`config.mk`:
```
export PLATFORM = ihp-sg13g2
export DESIGN_NAME = pwr_seq_flat
export DESIGN_NICKNAME = d
export VERILOG_FILES = /design/src/rtl/pwr_seq_if.sv /design/src/rtl/pwr_seq.sv /design/src/flat_wrapper.sv
export SDC_FILE = /design/constraint.sdc
export NUM_CORES = 1
export LEC_CHECK = 0
export BUFFER_PORTS_ARGS = -buffer_cell sg13g2_buf_2
export CORE_MARGIN = 25
export CORE_UTILIZATION = 40
export DETAILED_ROUTE_END_ITERATION = 16
export MAX_ROUTING_LAYER = Metal4
export SETUP_SLACK_MARGIN = 0.15
export SLEW_MARGIN = 10
export SYNTH_ARGS = -nofsm -noshare
export SYNTH_HDL_FRONTEND = slang
export SYNTH_SLANG_ARGS = --single-unit
```
`constraint.sdc`:
```
create_clock -name i_clk -period 1.2 [get_ports i_clk]
set_input_delay 0 -clock i_clk [delete_from_list [all_inputs] [get_ports i_clk]]
set_output_delay 0 -clock i_clk [all_outputs]
set_load 0.02 [all_outputs]
```
`src/rtl/pwr_seq_if.sv`:
```
// rtl/pwr_seq_if.sv - CPU/memory/timer request and clock-control signals of the power sequencer
interface pwr_seq_if #(
   parameter int TIMER_W = 24
);
   logic               wfi;
   logic               dm_busy;
   logic               wake_ext;
   logic               timer_load;
   logic [TIMER_W-1:0] timer_value;
   logic               pll_bypass;
   logic               core_clk_en;
   logic               cpu_stall;
   logic               sleeping;
   logic [1:0]         wake_cause;

   modport master (
      output wfi, dm_busy, wake_ext, timer_load, timer_value,
      input  pll_bypass, core_clk_en, cpu_stall, sleeping, wake_cause
   );

   modport slave (
      input  wfi, dm_busy, wake_ext, timer_load, timer_value,
      output pll_bypass, core_clk_en, cpu_stall, sleeping, wake_cause
   );
endinterface

```
`src/rtl/pwr_seq.sv`:
```
// rtl/pwr_seq.sv - always-on sleep/wake sequencer: drain, bypass PLL, gate core clock, and back
module pwr_seq #(
   parameter int SETTLE_CYCLES = 16,
   parameter int LOCK_CYCLES   = 64,
   parameter int TIMER_W       = 24
) (
   input  logic     i_clk,
   input  logic     i_reset,
   pwr_seq_if.slave io_pwr
);
   typedef enum logic [2:0] {
      S_RUN, S_DRAIN, S_BYPASS, S_SLEEP, S_RELOCK, S_RESUME
   } state_t;

   state_t             r_state;
   state_t             w_next;
   logic [11:0]        r_cnt;
   logic [TIMER_W-1:0] r_timer;
   logic [1:0]         r_wake_lat;
   logic               r_armed;
   logic               r_pll_bypass;
   logic               r_core_clk_en;
   logic               r_cpu_stall;
   logic               r_sleeping;
   logic [1:0]         r_wake_cause;
   logic               w_pll_bypass;
   logic               w_core_clk_en;
   logic               w_cpu_stall;
   logic               w_sleeping;
   logic               w_tmr_fire;
   logic [1:0]         w_wake_now;
   logic [1:0]         w_wake_any;
   logic               w_cnt_zero;

   // A load in the expiry cycle wins, so the timer only fires when not being reloaded.
   assign w_tmr_fire = !io_pwr.timer_load && (r_timer == TIMER_W'(1));
   assign w_wake_now = {w_tmr_fire, io_pwr.wake_ext};
   // Wakes that arrived during BYPASS are merged with any arriving in SLEEP itself.
   assign w_wake_any = w_wake_now | r_wake_lat;
   assign w_cnt_zero = (r_cnt == 12'd0);

   // State register, registered outputs and wake cause capture.
   always_ff @(posedge i_clk) begin
      if (i_reset) begin
         r_state       <= S_RUN;
         r_pll_bypass  <= 1'b0;
         r_core_clk_en <= 1'b1;
         r_cpu_stall   <= 1'b0;
         r_sleeping    <= 1'b0;
         r_wake_cause  <= 2'b00;
      end else begin
         r_state       <= w_next;
         r_pll_bypass  <= w_pll_bypass;
         r_core_clk_en <= w_core_clk_en;
         r_cpu_stall   <= w_cpu_stall;
         r_sleeping    <= w_sleeping;
         if (r_state == S_SLEEP && w_next == S_RELOCK) begin
            r_wake_cause <= w_wake_any;
         end
      end
   end

   // Next-state decode.
   always_comb begin
      w_next = r_state;
      case (r_state)
         S_RUN:    if (io_pwr.wfi && r_armed) w_next = S_DRAIN;
         S_DRAIN:  begin
            if (!io_pwr.wfi)          w_next = S_RUN;
            else if (!io_pwr.dm_busy) w_next = S_BYPASS;
         end
         S_BYPASS: if (w_cnt_zero)    w_next = S_SLEEP;
         S_SLEEP:  if (|w_wake_any)   w_next = S_RELOCK;
         S_RELOCK: if (w_cnt_zero)    w_next = S_RESUME;
         S_RESUME: w_next = S_RUN;
         default:  w_next = S_RUN;
      endcase
   end

   // Outputs decoded from the state being entered, so they register alongside it.
   always_comb begin
      w_pll_bypass  = 1'b0;
      w_core_clk_en = 1'b1;
      w_cpu_stall   = 1'b0;
      w_sleeping    = 1'b0;
      case (w_next)
         S_DRAIN:  w_cpu_stall = 1'b1;
         S_BYPASS: begin
            w_pll_bypass = 1'b1;
            w_cpu_stall  = 1'b1;
         end
         S_SLEEP:  begin
            w_pll_bypass  = 1'b1;
            w_core_clk_en = 1'b0;
            w_cpu_stall   = 1'b1;
            w_sleeping    = 1'b1;
         end
         S_RELOCK: begin
            w_core_clk_en = 1'b0;
            w_cpu_stall   = 1'b1;
         end
         S_RESUME: w_cpu_stall = 1'b1;
         default:  w_cpu_stall = 1'b0;
      endcase
   end

   // Shared settle/relock down-counter, preset on entry to BYPASS or RELOCK.
   always_ff @(posedge i_clk) begin
      if (i_reset) begin
         r_cnt <= 12'd0;
      end else if (r_state != S_BYPASS && w_next == S_BYPASS) begin
         r_cnt <= 12'(SETTLE_CYCLES - 1);
      end else if (r_state != S_RELOCK && w_next == S_RELOCK) begin
         r_cnt <= 12'(LOCK_CYCLES - 1);
      end else if (!w_cnt_zero) begin
         r_cnt <= r_cnt - 12'd1;
      end
   end

   // Wake timer: counts down in every state, fires once on 1->0, then rests at 0.
   always_ff @(posedge i_clk) begin
      if (i_reset) begin
         r_timer <= '0;
      end else if (io_pwr.timer_load) begin
         r_timer <= io_pwr.timer_value;
      end else if (r_timer != '0) begin
         r_timer <= r_timer - TIMER_W'(1);
      end
   end

   // Hold wakes seen while settling in BYPASS until SLEEP can act on them.
   always_ff @(posedge i_clk) begin
      if (i_reset) begin
         r_wake_lat <= 2'b00;
      end else if (r_state == S_BYPASS) begin
         r_wake_lat <= r_wake_lat | w_wake_now;
      end else begin
         r_wake_lat <= 2'b00;
      end
   end

   // wfi must be seen low before another sleep, so a still-high wfi after wake cannot loop.
   always_ff @(posedge i_clk) begin
      if (i_reset) begin
         r_armed <= 1'b0;
      end else if (!io_pwr.wfi) begin
         r_armed <= 1'b1;
      end else if (r_state == S_RUN && w_next == S_DRAIN) begin
         r_armed <= 1'b0;
      end
   end

   assign io_pwr.pll_bypass  = r_pll_bypass;
   assign io_pwr.core_clk_en = r_core_clk_en;
   assign io_pwr.cpu_stall   = r_cpu_stall;
   assign io_pwr.sleeping    = r_sleeping;
   assign io_pwr.wake_cause  = r_wake_cause;
endmodule
```
`src/flat_wrapper.sv`:
```
// flat-port wrapper written by rule: the top's interface ports become plain ports
module pwr_seq_flat 
#(
   parameter int SETTLE_CYCLES = 16,
   parameter int LOCK_CYCLES   = 64,
   parameter int TIMER_W       = 24
)
  (i_clk, i_reset, io_pwr_wfi, io_pwr_dm_busy, io_pwr_wake_ext, io_pwr_timer_load, io_pwr_timer_value, io_pwr_pll_bypass, io_pwr_core_clk_en, io_pwr_cpu_stall, io_pwr_sleeping, io_pwr_wake_cause);
  pwr_seq_if #(.TIMER_W(TIMER_W)) io_pwr_i ();
  input  logic i_clk;
  input  logic i_reset;
  input wire logic [$bits(io_pwr_i.wfi)-1:0] io_pwr_wfi;
  input wire logic [$bits(io_pwr_i.dm_busy)-1:0] io_pwr_dm_busy;
  input wire logic [$bits(io_pwr_i.wake_ext)-1:0] io_pwr_wake_ext;
  input wire logic [$bits(io_pwr_i.timer_load)-1:0] io_pwr_timer_load;
  input wire logic [$bits(io_pwr_i.timer_value)-1:0] io_pwr_timer_value;
  output wire logic [$bits(io_pwr_i.pll_bypass)-1:0] io_pwr_pll_bypass;
  output wire logic [$bits(io_pwr_i.core_clk_en)-1:0] io_pwr_core_clk_en;
  output wire logic [$bits(io_pwr_i.cpu_stall)-1:0] io_pwr_cpu_stall;
  output wire logic [$bits(io_pwr_i.sleeping)-1:0] io_pwr_sleeping;
  output wire logic [$bits(io_pwr_i.wake_cause)-1:0] io_pwr_wake_cause;
  assign io_pwr_i.wfi = io_pwr_wfi;
  assign io_pwr_i.dm_busy = io_pwr_dm_busy;
  assign io_pwr_i.wake_ext = io_pwr_wake_ext;
  assign io_pwr_i.timer_load = io_pwr_timer_load;
  assign io_pwr_i.timer_value = io_pwr_timer_value;
  assign io_pwr_pll_bypass = io_pwr_i.pll_bypass;
  assign io_pwr_core_clk_en = io_pwr_i.core_clk_en;
  assign io_pwr_cpu_stall = io_pwr_i.cpu_stall;
  assign io_pwr_sleeping = io_pwr_i.sleeping;
  assign io_pwr_wake_cause = io_pwr_i.wake_cause;
  pwr_seq #(.SETTLE_CYCLES(SETTLE_CYCLES), .LOCK_CYCLES(LOCK_CYCLES), .TIMER_W(TIMER_W)) u_core (.i_clk(i_clk), .i_reset(i_reset), .io_pwr(io_pwr_i));
endmodule
```
# Word level (Yosys, flattened, before mapping)

Index checks and enable logic that the tools add are counted.

Add/sub/neg operators: 2
Equality and inequality tests: 15
Multiplexer cells: 18
Bitwise logic cells: 2
Reductions and logical operators: 18

Operators by type and width:

| cell                                                                    | number |
|---|---|
| 24-bit two-way mux                                                      | 2 |
| 24-bit by 1-bit == test with 1-bit output, second input constant        | 1 |
| 24-bit nonzero test                                                     | 1 |
| 24-bit by 1-bit subtractor with 24-bit output, second input constant    | 1 |
| 3-bit two-way mux                                                       | 6 |
| 3-bit one-hot mux with 5 select lines                                   | 1 |
| 3-bit by 2-bit == test with 1-bit output, second input constant         | 4 |
| 12-bit logical NOT                                                      | 1 |
| 6-bit two-way mux                                                       | 2 |
| 12-bit by 1-bit subtractor with 12-bit output, second input constant    | 1 |
| 2-bit OR reduction                                                      | 5 |
| 3-bit == test, second input constant                                    | 3 |
| 3-bit by 1-bit == test with 1-bit output, second input constant         | 2 |
| 1-bit logical AND                                                       | 6 |
| 1-bit two-way mux                                                       | 6 |
| 3-bit inequality test, second input constant                            | 2 |
| 5-bit OR reduction                                                      | 1 |
| 4-bit two-way mux                                                       | 1 |
| 3-bit logical NOT                                                       | 1 |
| 3-bit by 2-bit inequality test with 1-bit output, second input constant | 1 |
| 3-bit OR reduction                                                      | 1 |
| 2-bit by 1-bit inequality test with 1-bit output, second input constant | 1 |
| 2-bit inequality test, second input constant                            | 1 |
| 2-bit OR                                                                | 1 |
| other kinds (3)                                                         | 3 |

Flip-flop bits (word level): 48
Bits of input ports: 30
Output and inout bits: 6
Word-level logic and storage cells: 67

# Depth between registers and ports, before layout

Gate-level depths: netlist of the first run.

Depth in word-level cells: 10
Gate-level depth with buffers: 8
Gate-level depth less buffers: 5

# Least setup slack after synthesis of the first run

No wires, ideal clock.

Path type: register to register
Start: reg u_core.r_timer[0]
End: reg u_core.r_timer[9]
Library setup time: 134 ps
Arrival time: 1021 ps
Required time: 1066 ps
Setup slack: 45 ps
Cell stages (with the launch flop): 7
Path buffers: 1
Period minus slack after synthesis: 1155 ps
Cell sequence: dfrbpq_1 or4_1 buf_4 nor3_2 a21o_2 a21oi_2 nor4_2

Word-level cells in the longest chain between the ends: 3
Elaborated cells between the ends (all ways): 5
Classes of those cells: 1 x add/sub; 2 x mux; 2 x reduce/logical

RTL lines:

| element                                       | line           | RTL |
|---|---|---|
| start, declared                               | pwr_seq.sv:18  | `logic [TIMER_W-1:0] r_timer;` |
| start signal, assigned                        | pwr_seq.sv:125 | `r_timer <= io_pwr.timer_value;` |
| start signal, assigned                        | pwr_seq.sv:127 | `r_timer <= r_timer - TIMER_W'(1);` |
| 24-bit by 1-bit subtractor with 24-bit output | pwr_seq.sv:127 |  |
| 24-bit two-way mux                            | pwr_seq.sv:126 | `end else if (r_timer != '0) begin` |
| 24-bit two-way mux                            | pwr_seq.sv:124 | `end else if (io_pwr.timer_load) begin` |

Parallel ways exist; a longest one is shown, timed or not. The select of a mux whose other input is x is not followed.
A chain may end at the register's enable or synchronous reset.

# Worst setup path in the final report of the first run

Start: reg u_core.r_timer[5]
End: reg u_core.r_state[2]

Word-level cells in the longest chain between the ends: 6

RTL lines:

| element                                   | line          | RTL |
|---|---|---|
| 24-bit by 1-bit == test with 1-bit output | pwr_seq.sv:36 | `assign w_tmr_fire = !io_pwr.timer_load && (r_timer == TIMER_W'(1));` |
| 1-bit logical AND                         | pwr_seq.sv:36 |  |
| 2-bit OR                                  | pwr_seq.sv:39 | `assign w_wake_any = w_wake_now \| r_wake_lat;` |
| 2-bit OR reduction                        | pwr_seq.sv:73 | `S_SLEEP: if (\|w_wake_any) w_next = S_RELOCK;` |
| 3-bit two-way mux                         | pwr_seq.sv:73 |  |
| 3-bit one-hot mux with 5 select lines     | pwr_seq.sv:66 | `case (r_state)` |
| end signal, assigned                      | pwr_seq.sv:52 | `r_state <= w_next;` |
| end, declared                             | pwr_seq.sv:15 | `state_t r_state;` |

Every way passes these cells.

==> results of run 1 <==
## worst paths after layout
kind,startpoint,end,slack [ns],cells after the start
setup / recovery,u_core.r_timer[5]$_SDFFE_PP0P_,u_core.r_state[2]$_SDFF_PP0_,-0.02,5
hold reg to reg,u_core.r_cnt[10]$_SDFFE_PP0N_,u_core.r_cnt[10]$_SDFFE_PP0N_,0.31,2
setup reg to reg,u_core.r_timer[5]$_SDFFE_PP0P_,u_core.r_state[2]$_SDFF_PP0_,-0.02,5
hold / removal,io_pwr_timer_value[22],u_core.r_timer[22]$_SDFFE_PP0P_,0.03,3
## worst min-delay path, delay by kind of cell
kind,cells,cell delay (ns)
AO/OA/AOI/OAI,2,0.16
buffers and inverters,1,0.06
## cells in the final DEF (no fill, tap or decap), types with 5 or more instances in the layout
cell type / count
nand2b_1: 9
tiehi: 47
buf_4: 14
a22oi_1: 5
nor2_1: 28
dfrbpq_2: 10
buf_1: 65
and2_1: 6
a21o_1: 6
a21oi_1: 24
nor4_2: 10
nor4_1: 5
nand2_1: 14
o21ai_1: 31
or4_1: 5
a221oi_1: 7
nor2b_1: 10
nor3_2: 9
a21oi_2: 10
dfrbpq_1: 37
nor3_1: 10
buf_2: 47
or3_1: 5
inv_1: 18
xnor2_1: 5
nor2_2: 5
dlygate4sd3_1: 23
nand3_1: 8
## kinds of logic (layout without fill, tap and decap cells)
group | count (synthesis) | in the layout | share of synthesized area (%)
other | 1 | 47 | 0.1445
buffers and inverters | 35 | 170 | 6.106
AND/OR/NAND/NOR | 140 | 140 | 27.39
XOR/XNOR | 8 | 8 | 2.312
multiplexers | 3 | 3 | 1.084
flip-flops | 47 | 47 | 45.85
AO/OA/AOI/OAI | 85 | 85 | 17.12
## stage by stage
step	total power, mW	instance area (um2)	hold WS, ns	std cells
after detailed placement	3.531	5944	0.1656	437
after CTS	4.344	6643	0.01351	484
after global placement	3.499	5944	0.1605	437
after floorplan	3.196	5401	0.07491	365
after global routing	4.672	6858	0.01821	500
final	4.430	6858	0.02691	500
## report_power, final
group          switching (mW)  total [mW]  internal [mW]
combinational           0.628        1.23          0.600
clock                   0.375       0.710          0.335
sequential             0.0934        2.49           2.40
total                    1.10        4.43           3.33
## final cells by class
class | instances | area (um2)
fillers | 689 | 5349
multi-input cells | 236 | 2567
flip-flops and latches | 47 | 2321
repair buffers | 136 | 1350
tie cells | 47 | 341.1
clock buffers | 15 | 174.2
inverters | 18 | 99.79
clock inverters | 1 | 5.443
## registers in the layout, indices dropped and copies added, names as in the netlist
name,cells
u_core.io_pwr.core_clk_en,1
u_core.io_pwr.cpu_stall,1
u_core.io_pwr.sleeping,1
u_core.io_pwr.wake_cause,2
u_core.r_armed,1
u_core.r_cnt,12
u_core.r_state,3
u_core.r_timer,24
u_core.r_wake_lat,2
## layer usage
metal / global-route usage [%] / vias up
Metal4: 0.1383 / 0
Metal1: - / 1480
Metal2: 14.64 / 1219
Metal5: - / -
Metal3: 7.856 / 95
## timing repair
| item | in CTS | in global routing |
|---|---|---|
| endpoints found under the hold margin | 22 | 1 |
| pin swaps | 17 | 21 |
| setup buffers | 9 | 15 |
| hold buffers | 22 | 1 |
| endpoints found under the setup margin | 44 | 45 |
| gates resized for setup | 19 | 17 |
==> impl_metrics.tcl, run 1 <==
set metrics [dict create \
    synth_area_leaders "dfrbpq_1, a21oi_1, o21ai_1" \
    ys_top_cells_by_count "dfrbpq_1, nor2_1, a21oi_1, o21ai_1, inv_1" \
    synthDistinctLibCells 37 \
    root_buffer "buf_4" \
    num_vias 2794 \
    htree_levels 3 \
    wl_per_cell_um 21.16 \
    dr.pass1.iters 4 \
    final_nets 525 \
    core_area_um2 12210 \
    violations "setup timing" \
    path_buf_inv 0 \
    rsz0062_at_grt "true" \
    leakage_nw 367.5 \
    grt_util_all_layers_pct 7.574 \
    crit_path_start_kind "flop" \
    synthToLayoutAreaGrowth_pct 36.56 \
    netlist.area_leader.share_pct 45.85 \
    yosysTopAreaCell "dfrbpq_1" \
    cts.sinks 47 \
    hold_class "primary input to flop" \
    synth.yosys.seq_area_share_pct 45.85 \
    grt_pass1_vias 2656 \
    dieWidth_um 162.1 \
    top_layer "Metal4" \
    ys_warn_count 1 \
    pin_count 36 \
    cp-end-kind "flop" \
    port_buffers 35 \
    wl_metal3_mm 4.282 \
    grt_max_degree 9 \
    fin_crit_ns 1.215 \
    syn_area_um2 5022 \
    tightest_slew_ns 0.3128 \
    path_clk_slew_ns 0.05 \
    cts_buffers 9 \
    status "complete, but fails checks" \
    critPathRequiredTime_ns 1.31 \
    hpwl_mm 7.792 \
    slew_headroom_pct 87.53 \
    powerDensity_nw_per_um2 645.9 \
    fin_skew_ns 0.006721 \
    netlist_instances 319 \
    cts_tree "done" \
    critPathTopFamily "simple AND/OR/NAND/NOR gates" \
    gp_congestion 0.6030 \
    path_cells "or3_2 -> or4_1 -> or3_1 -> a21o_2 -> a21oi_2" \
    clk_latency_ns 0.23 \
    antenna_found_initial 0 \
    taps 0 \
    hold_viol_final 0 \
    critical_path_peak_fanout 4 \
    clk_path_buf_depth 2 \
    row_count 29 \
    antennaDiodeCount 0 \
    drt-total-wl_mm 10.58 \
    cp_slowest_cell "or3_1" \
    place_ws_ns -0.03594 \
    max_freq_mhz 822.8 \
    crit_type "flop to flop" \
    yosysMostFrequentCell "dfrbpq_1" \
    drt_iter0_drc 176 \
    fin_setup_tns_ns -0.02005 \
    setup_viol 3 \
    wl_metal2_mm 5.806 \
    via_per_inst 5.588 \
    grt_pass1_wl_mm 16.26 \
    syn_avg_cell_area_um2 15.74 \
    ant_nets 0 \
    metal4_length_um 489 \
    drc_errors 0 \
    slew_violations 0 \
    die_y_um 162.1 \
    vdd_drop_max_mv 9.496 \
    grt-ovfl-total 0 \
    layout-drive-gt1-share_pct 23.00 \
    fin_crit_sh_pct 101.3 \
    dominantRegCellSynth "dfrbpq_1" \
    ys_ff_latch 47 \
    cap_violations 0 \
    final_util_pct 56.18 \
    arrival_ns 1.32 \
    cpPeakStageDelay_ns 0.23 \
    worst_slack_ns -0.01529 \
    die-area_um2 26260 \
    start_util_pct 41.14 \
    drv_fanout 0 \
]
No activity file was read; power rests on OpenSTA's default activity.
==> run 2, diff against run 1 <==
Settings changed: CELL_PAD_IN_SITES_DETAIL_PLACEMENT set to 1, CELL_PAD_IN_SITES_GLOBAL_PLACEMENT set to 2, CORE_UTILIZATION 40 to 35, PLACE_DENSITY_LB_ADDON set to 0.1.
==> run 2 against run 1 <==
Net effect: the flow still finishes with violations (setup timing); clock power fell by 2%; count of clock-buffer cells in the layout shrank 1; core utilization fell by 5.9 points; die area is 9.8% higher; total power rose by 1.7%; first-iteration DRC count down 8.0%; non-clock buffer count is 12 higher; maximum frequency down 4.4%; routed wire length increased by 9.4%; final cell count is 2.2% higher; clock skew shrank 0.00073 ns; setup slack got worse by 0.056 ns; highest routed layer unchanged.
==> impl_metrics.tcl, run 2 (synthesis gave the netlist of run 1 again) <==
set metrics [dict create \
    final_nets 537 \
    hold_viol_final 0 \
    cp-startpoint "u_core.r_timer[21]$_SDFFE_PP0P_" \
    cts.sinks 47 \
    antenna_found_initial 0 \
    slew_violations 0 \
    fin_crit_ns 1.271 \
    critical_path_peak_fanout 5 \
    violations "setup timing" \
    row_count 31 \
    vdd_drop_max_mv 7.651 \
    final_cell_mix "buf_1, buf_2, tiehi, dfrbpq_1, o21ai_1" \
    fin_crit_sh_pct 105.9 \
    dr.pass1.iters 4 \
    drv_fanout 0 \
    final_cell_area_um2 7007 \
    gp_congestion 0.5877 \
    path_cells "nor4_2 -> nand3b_1 -> buf_1 -> or3_2 -> buf_8 -> a22oi_1 -> a21oi_1" \
    status "complete, but fails checks" \
    drt-total-wl_mm 11.57 \
    cp-end-kind "flop" \
    placed_cell_area_um2 6082 \
    min-delay-start "io_pwr_timer_value[16]" \
    dieWidth_um 169.8 \
    cts_tree "done" \
    wl_per_cell_um 22.65 \
    clk_latency_ns 0.24 \
    layout_commonest_cell "buf_1" \
    layout-drive-gt1-share_pct 23.87 \
    top_register "u_core.r_timer" \
    tightest_slew_ns 0.3216 \
    grt_pass1_wl_mm 18.30 \
    root_buffer "buf_4" \
    grt_util_all_layers_pct 7.697 \
    fin_skew_ns 0.005993 \
    crit_path_start_kind "flop" \
    cpPeakStageDelay_ns 0.22 \
    leakage_nw 418.9 \
    crit_type "flop to flop" \
    die-area_um2 28830 \
    num_vias 2716 \
    die_y_um 169.8 \
    synthToLayoutAreaGrowth_pct 39.52 \
    grt-ovfl-total 0 \
    path_clk_slew_ns 0.05 \
    htree_levels 3 \
    taps 0 \
    max_freq_mhz 786.6 \
    grt_max_degree 9 \
    critPathRequiredTime_ns 1.31 \
    antennaDiodeCount 0 \
    largest_reg_flops 24 \
    hold_class "primary input to flop" \
    reg_top3 "u_core.r_timer: 24 flops, u_core.r_cnt: 12 flops, u_core.r_state: 3 flops" \
    cts_buffers 9 \
    timing.rr.start "u_core.r_timer[21]$_SDFFE_PP0P_" \
    cp_slowest_cell "or3_2" \
    port_buffers 35 \
    core_area_um2 13950 \
    drc_errors 0 \
    pin_count 36 \
    drt_iter0_drc 162 \
    hpwl_mm 8.761 \
    grt_pass1_vias 2921 \
    ant_nets 0 \
    clk_path_buf_depth 2 \
    worst_slack_ns -0.07136 \
    cap_violations 0 \
    start_util_pct 36.00 \
    fin_setup_tns_ns -0.6515 \
    via_per_inst 5.315 \
    arrival_ns 1.39 \
    powerDensity_nw_per_um2 643.2 \
    rsz0062_at_grt "true" \
    slew_headroom_pct 87.18 \
    setup_viol 34 \
]
==> run 2: cell count changes in the layout (fill, tap and decap cells not counted), sizes merged <==
cell	previous run	this run
buf	128	141
dlygate4sd3	23	21
==> run 2: metrics by stage <==
stage / setup slack (ns) / cells / hold WS [ns] / util (%) / power (mW)
after floorplan: 0.08266 / 365 / 0.07491 / - / 3.196
after global placement: -0.05121 / 452 / 0.1669 / 43.60 / 3.570
after detailed placement: -0.03241 / 452 / 0.1692 / 43.60 / 3.600
after CTS: -0.03989 / 505 / 0.0005792 / 49.36 / 4.506
after global routing: -0.1445 / 511 / 0.0007525 / 50.23 / 4.775
final: -0.07136 / 511 / 0.01306 / 50.23 / 4.507
==> run 2: layout make-up <==
cell class | count | area, um2
multi-input cells | 236 | 2589
fillers | 1008 | 6942
tie cells | 47 | 341.1
inverters | 18 | 99.79
flip-flops and latches | 47 | 2321
clock inverters | 1 | 5.443
clock buffers | 14 | 166.9
repair buffers | 148 | 1484
==> run 2: report_power, final <==
part	total (mW)	internal [mW]	switching (mW)
Clock	0.696	0.325	0.370
Sequential	2.49	2.40	0.0947
Combinational	1.32	0.673	0.646
Total	4.51	3.40	1.11
==> run 2: final timing paths <==
check / endpoint / slack, ns / cells past startpoint
hold reg to reg: u_core.io_pwr.wake_cause[1]$_SDFFE_PP0P_ / 0.32 / 2
hold / removal: u_core.r_timer[16]$_SDFFE_PP0P_ / 0.01 / 3
setup reg to reg: u_core.r_timer[14]$_SDFFE_PP0P_ / -0.07 / 7
setup / recovery: u_core.r_timer[14]$_SDFFE_PP0P_ / -0.07 / 7
==> run 2: timing repair <==
action,4_1_cts,5_1_grt
hold buffers,21,0
gates resized for setup,26,15
setup buffers,17,6
endpoints found under the setup margin,44,44
hold endpoints to repair,22,0
pin swaps,21,15
==> run 2: worst max-delay path, delay by kind of cell, from the launching register on <==
kind / cells / cell delay, ns
flops: 1 / 0.20
compound gates: 2 / 0.17
buf+inv: 2 / 0.21
simple gates: 3 / 0.56
==> run 2: per-layer routing <==
| metal | up-vias | GRT usage [%] | wire (um) |
|---|---|---|---|
| Metal4 | 0 | 0 | 84 |
| Metal1 | 1509 | - | - |
| Metal3 | 22 | 7.432 | 4378 |
| Metal5 | - | - | 0 |
| Metal2 | 1185 | 15.74 | 7109 |
==> run 3, diff against run 2 <==
--- a/config.mk
+++ b/config.mk
@@ -15,2 +15,3 @@
 export PLACE_DENSITY_LB_ADDON = 0.1
+export REMOVE_ABC_BUFFERS = 1
 export SETUP_SLACK_MARGIN = 0.15
--- a/constraint.sdc
+++ b/constraint.sdc
@@ -3,2 +3,2 @@
 set_output_delay 0 -clock i_clk [all_outputs]
-set_load 0.02 [all_outputs]
+set_load 0.01 [all_outputs]
==> run 3 against run 2 <==
Net effect: the run still ends with setup timing unresolved; maximum frequency rose by 0.49%; clock power shrank 7.5%; total power is 1.2% lower; clock skew rose by 0.0036 ns; setup slack improved by 0.0061 ns; non-clock buffer count grew 9; sequential share of layout area is 0.26 points lower; sequential power barely moved; largest cell class unchanged.
==> impl_metrics.tcl, run 3 (synthesis gave the netlist of run 1 again) <==
set metrics [dict create \
    port_buffers 35 \
    hold_class "primary input to flop" \
    largest_reg_flops 24 \
    setup_viol 25 \
    place_ws_ns -0.02148 \
    grt_pass1_vias 2982 \
    core_area_um2 13950 \
    path_clk_slew_ns 0.05 \
    pin_count 36 \
    fin_crit_sh_pct 105.4 \
    worst_slack_ns -0.06522 \
    die_y_um 169.8 \
    dieWidth_um 169.8 \
    hold_viol_final 0 \
    drv_fanout 0 \
    critPathRequiredTime_ns 1.31 \
    grt-ovfl-total 0 \
    cts_buffers 9 \
    drc_errors 0 \
    gp_congestion 0.5784 \
    layout_commonest_cell "buf_1" \
    grt_pass1_wl_mm 19.41 \
    cts.sinks 47 \
    final_nets 546 \
    fin_crit_ns 1.265 \
    cap_violations 0 \
    leakage_nw 419.6 \
    row_count 31 \
    max_freq_mhz 790.4 \
    antennaDiodeCount 0 \
    num_vias 2797 \
    reg_top3 "u_core.r_timer: 24 flops, u_core.r_cnt: 12 flops, u_core.r_state: 3 flops" \
    slew_violations 0 \
    fin_skew_ns 0.009579 \
    grt_util_all_layers_pct 8.240 \
    arrival_ns 1.38 \
    die-area_um2 28830 \
    taps 0 \
    dr.pass1.iters 4 \
    final_cell_area_um2 7040 \
    placed_cell_area_um2 6029 \
    slew_headroom_pct 87.19 \
    p_total_mw 4.452 \
    clk_latency_ns 0.24 \
    top_register "u_core.r_timer" \
    via_per_inst 5.431 \
    status "complete, but fails checks" \
    critical_path_peak_fanout 2 \
    rsz0062_at_grt "true" \
    grt_max_degree 9 \
    crit_path_start_kind "flop" \
    drt_iter0_drc 108 \
    tightest_slew_ns 0.3213 \
    layout-drive-gt1-share_pct 22.72 \
    clk_path_buf_depth 2 \
    antenna_found_initial 0 \
    crit_type "flop to flop" \
    start_util_pct 36.00 \
    powerDensity_nw_per_um2 632.5 \
    final_cell_mix "buf_1, buf_2, tiehi, dfrbpq_1, o21ai_1" \
    drt-total-wl_mm 12.13 \
    fin_setup_tns_ns -0.5699 \
    vdd_drop_max_mv 8.783 \
    htree_levels 3 \
    root_buffer "buf_4" \
    cp-end-kind "flop" \
    cts_tree "done" \
    ant_nets 0 \
    violations "setup timing" \
    wl_per_cell_um 23.55 \
    hpwl_mm 8.974 \
    synthToLayoutAreaGrowth_pct 40.17 \
]
run 3: cell types whose count changed in the layout (fill, tap and decap cells not counted), sizes merged:
cell,before,now
buf,141,144
dlygate4sd3,21,22
run 3: path summary, 6_finish.rpt:
check / end / from / slack, ns / depth (start not counted)
hold / removal: u_core.r_timer[21]$_SDFFE_PP0P_ / io_pwr_timer_value[21] / 0.03 / 4
setup reg to reg: u_core.r_timer[19]$_SDFFE_PP0P_ / u_core.r_timer[15]$_SDFFE_PP0P_ / -0.07 / 12
hold reg to reg: u_core.io_pwr.wake_cause[1]$_SDFFE_PP0P_ / u_core.io_pwr.wake_cause[1]$_SDFFE_PP0P_ / 0.32 / 2
setup / recovery: u_core.r_timer[19]$_SDFFE_PP0P_ / u_core.r_timer[15]$_SDFFE_PP0P_ / -0.07 / 12
run 3: metrics by stage:
stage | util [%] | hold slack, ns | std cells
after floorplan | - | 0.05272 | 348
after global placement | 43.22 | 0.1636 | 452
after detailed placement | 43.22 | 0.1705 | 452
after CTS | 49.48 | 0.02613 | 511
after global routing | 50.47 | 0.02465 | 515
final | 50.47 | 0.02647 | 515
run 3: layout make-up:
class | instances | area, um2
inverter | 18 | 99.79
timing repair buffer | 157 | 1560
clock inverter | 1 | 5.443
multi-input combinational | 236 | 2589
clock buffer | 9 | 130.6
tie | 47 | 341.1
sequential | 47 | 2313
fill | 1006 | 6909
run 3: critical path, cell delays in order, from the launching register on:
cell	delay (ns)
dfrbpq_2	0.20
nor4_2	0.16
buf_1	0.10
buf_1	0.06
buf_1	0.06
buf_1	0.06
buf_1	0.07
buf_1	0.06
buf_1	0.06
buf_1	0.07
buf_1	0.07
a21o_1	0.10
a221oi_1	0.06
run 3: power by group:
group / internal (mW) / total (mW) / switching (mW)
clock: 0.279 / 0.644 / 0.365
sequential: 2.40 / 2.49 / 0.0964
combinational: 0.653 / 1.32 / 0.663
run 3: repair_timing:
action,4_1_cts,5_1_grt
pin swaps,30,17
endpoints found under the setup margin,44,45
resized for setup,34,17
endpoints found under the hold margin,22,0
hold buffers,22,0
setup buffers,27,4
run 3: routing by layer:
| layer | part of all wire [%] | vias to the layer above | GRT usage (%) | wire length (um) |
|---|---|---|---|---|
| Metal3 | 39 | 20 | 8.244 | 4701 |
| Metal2 | 61 | 1257 | 16.47 | 7374 |
| Metal4 | 0.42 | 0 | 0 | 51 |
| Metal5 | 0 | - | - | 0 |
| Metal1 | - | 1520 | - | - |
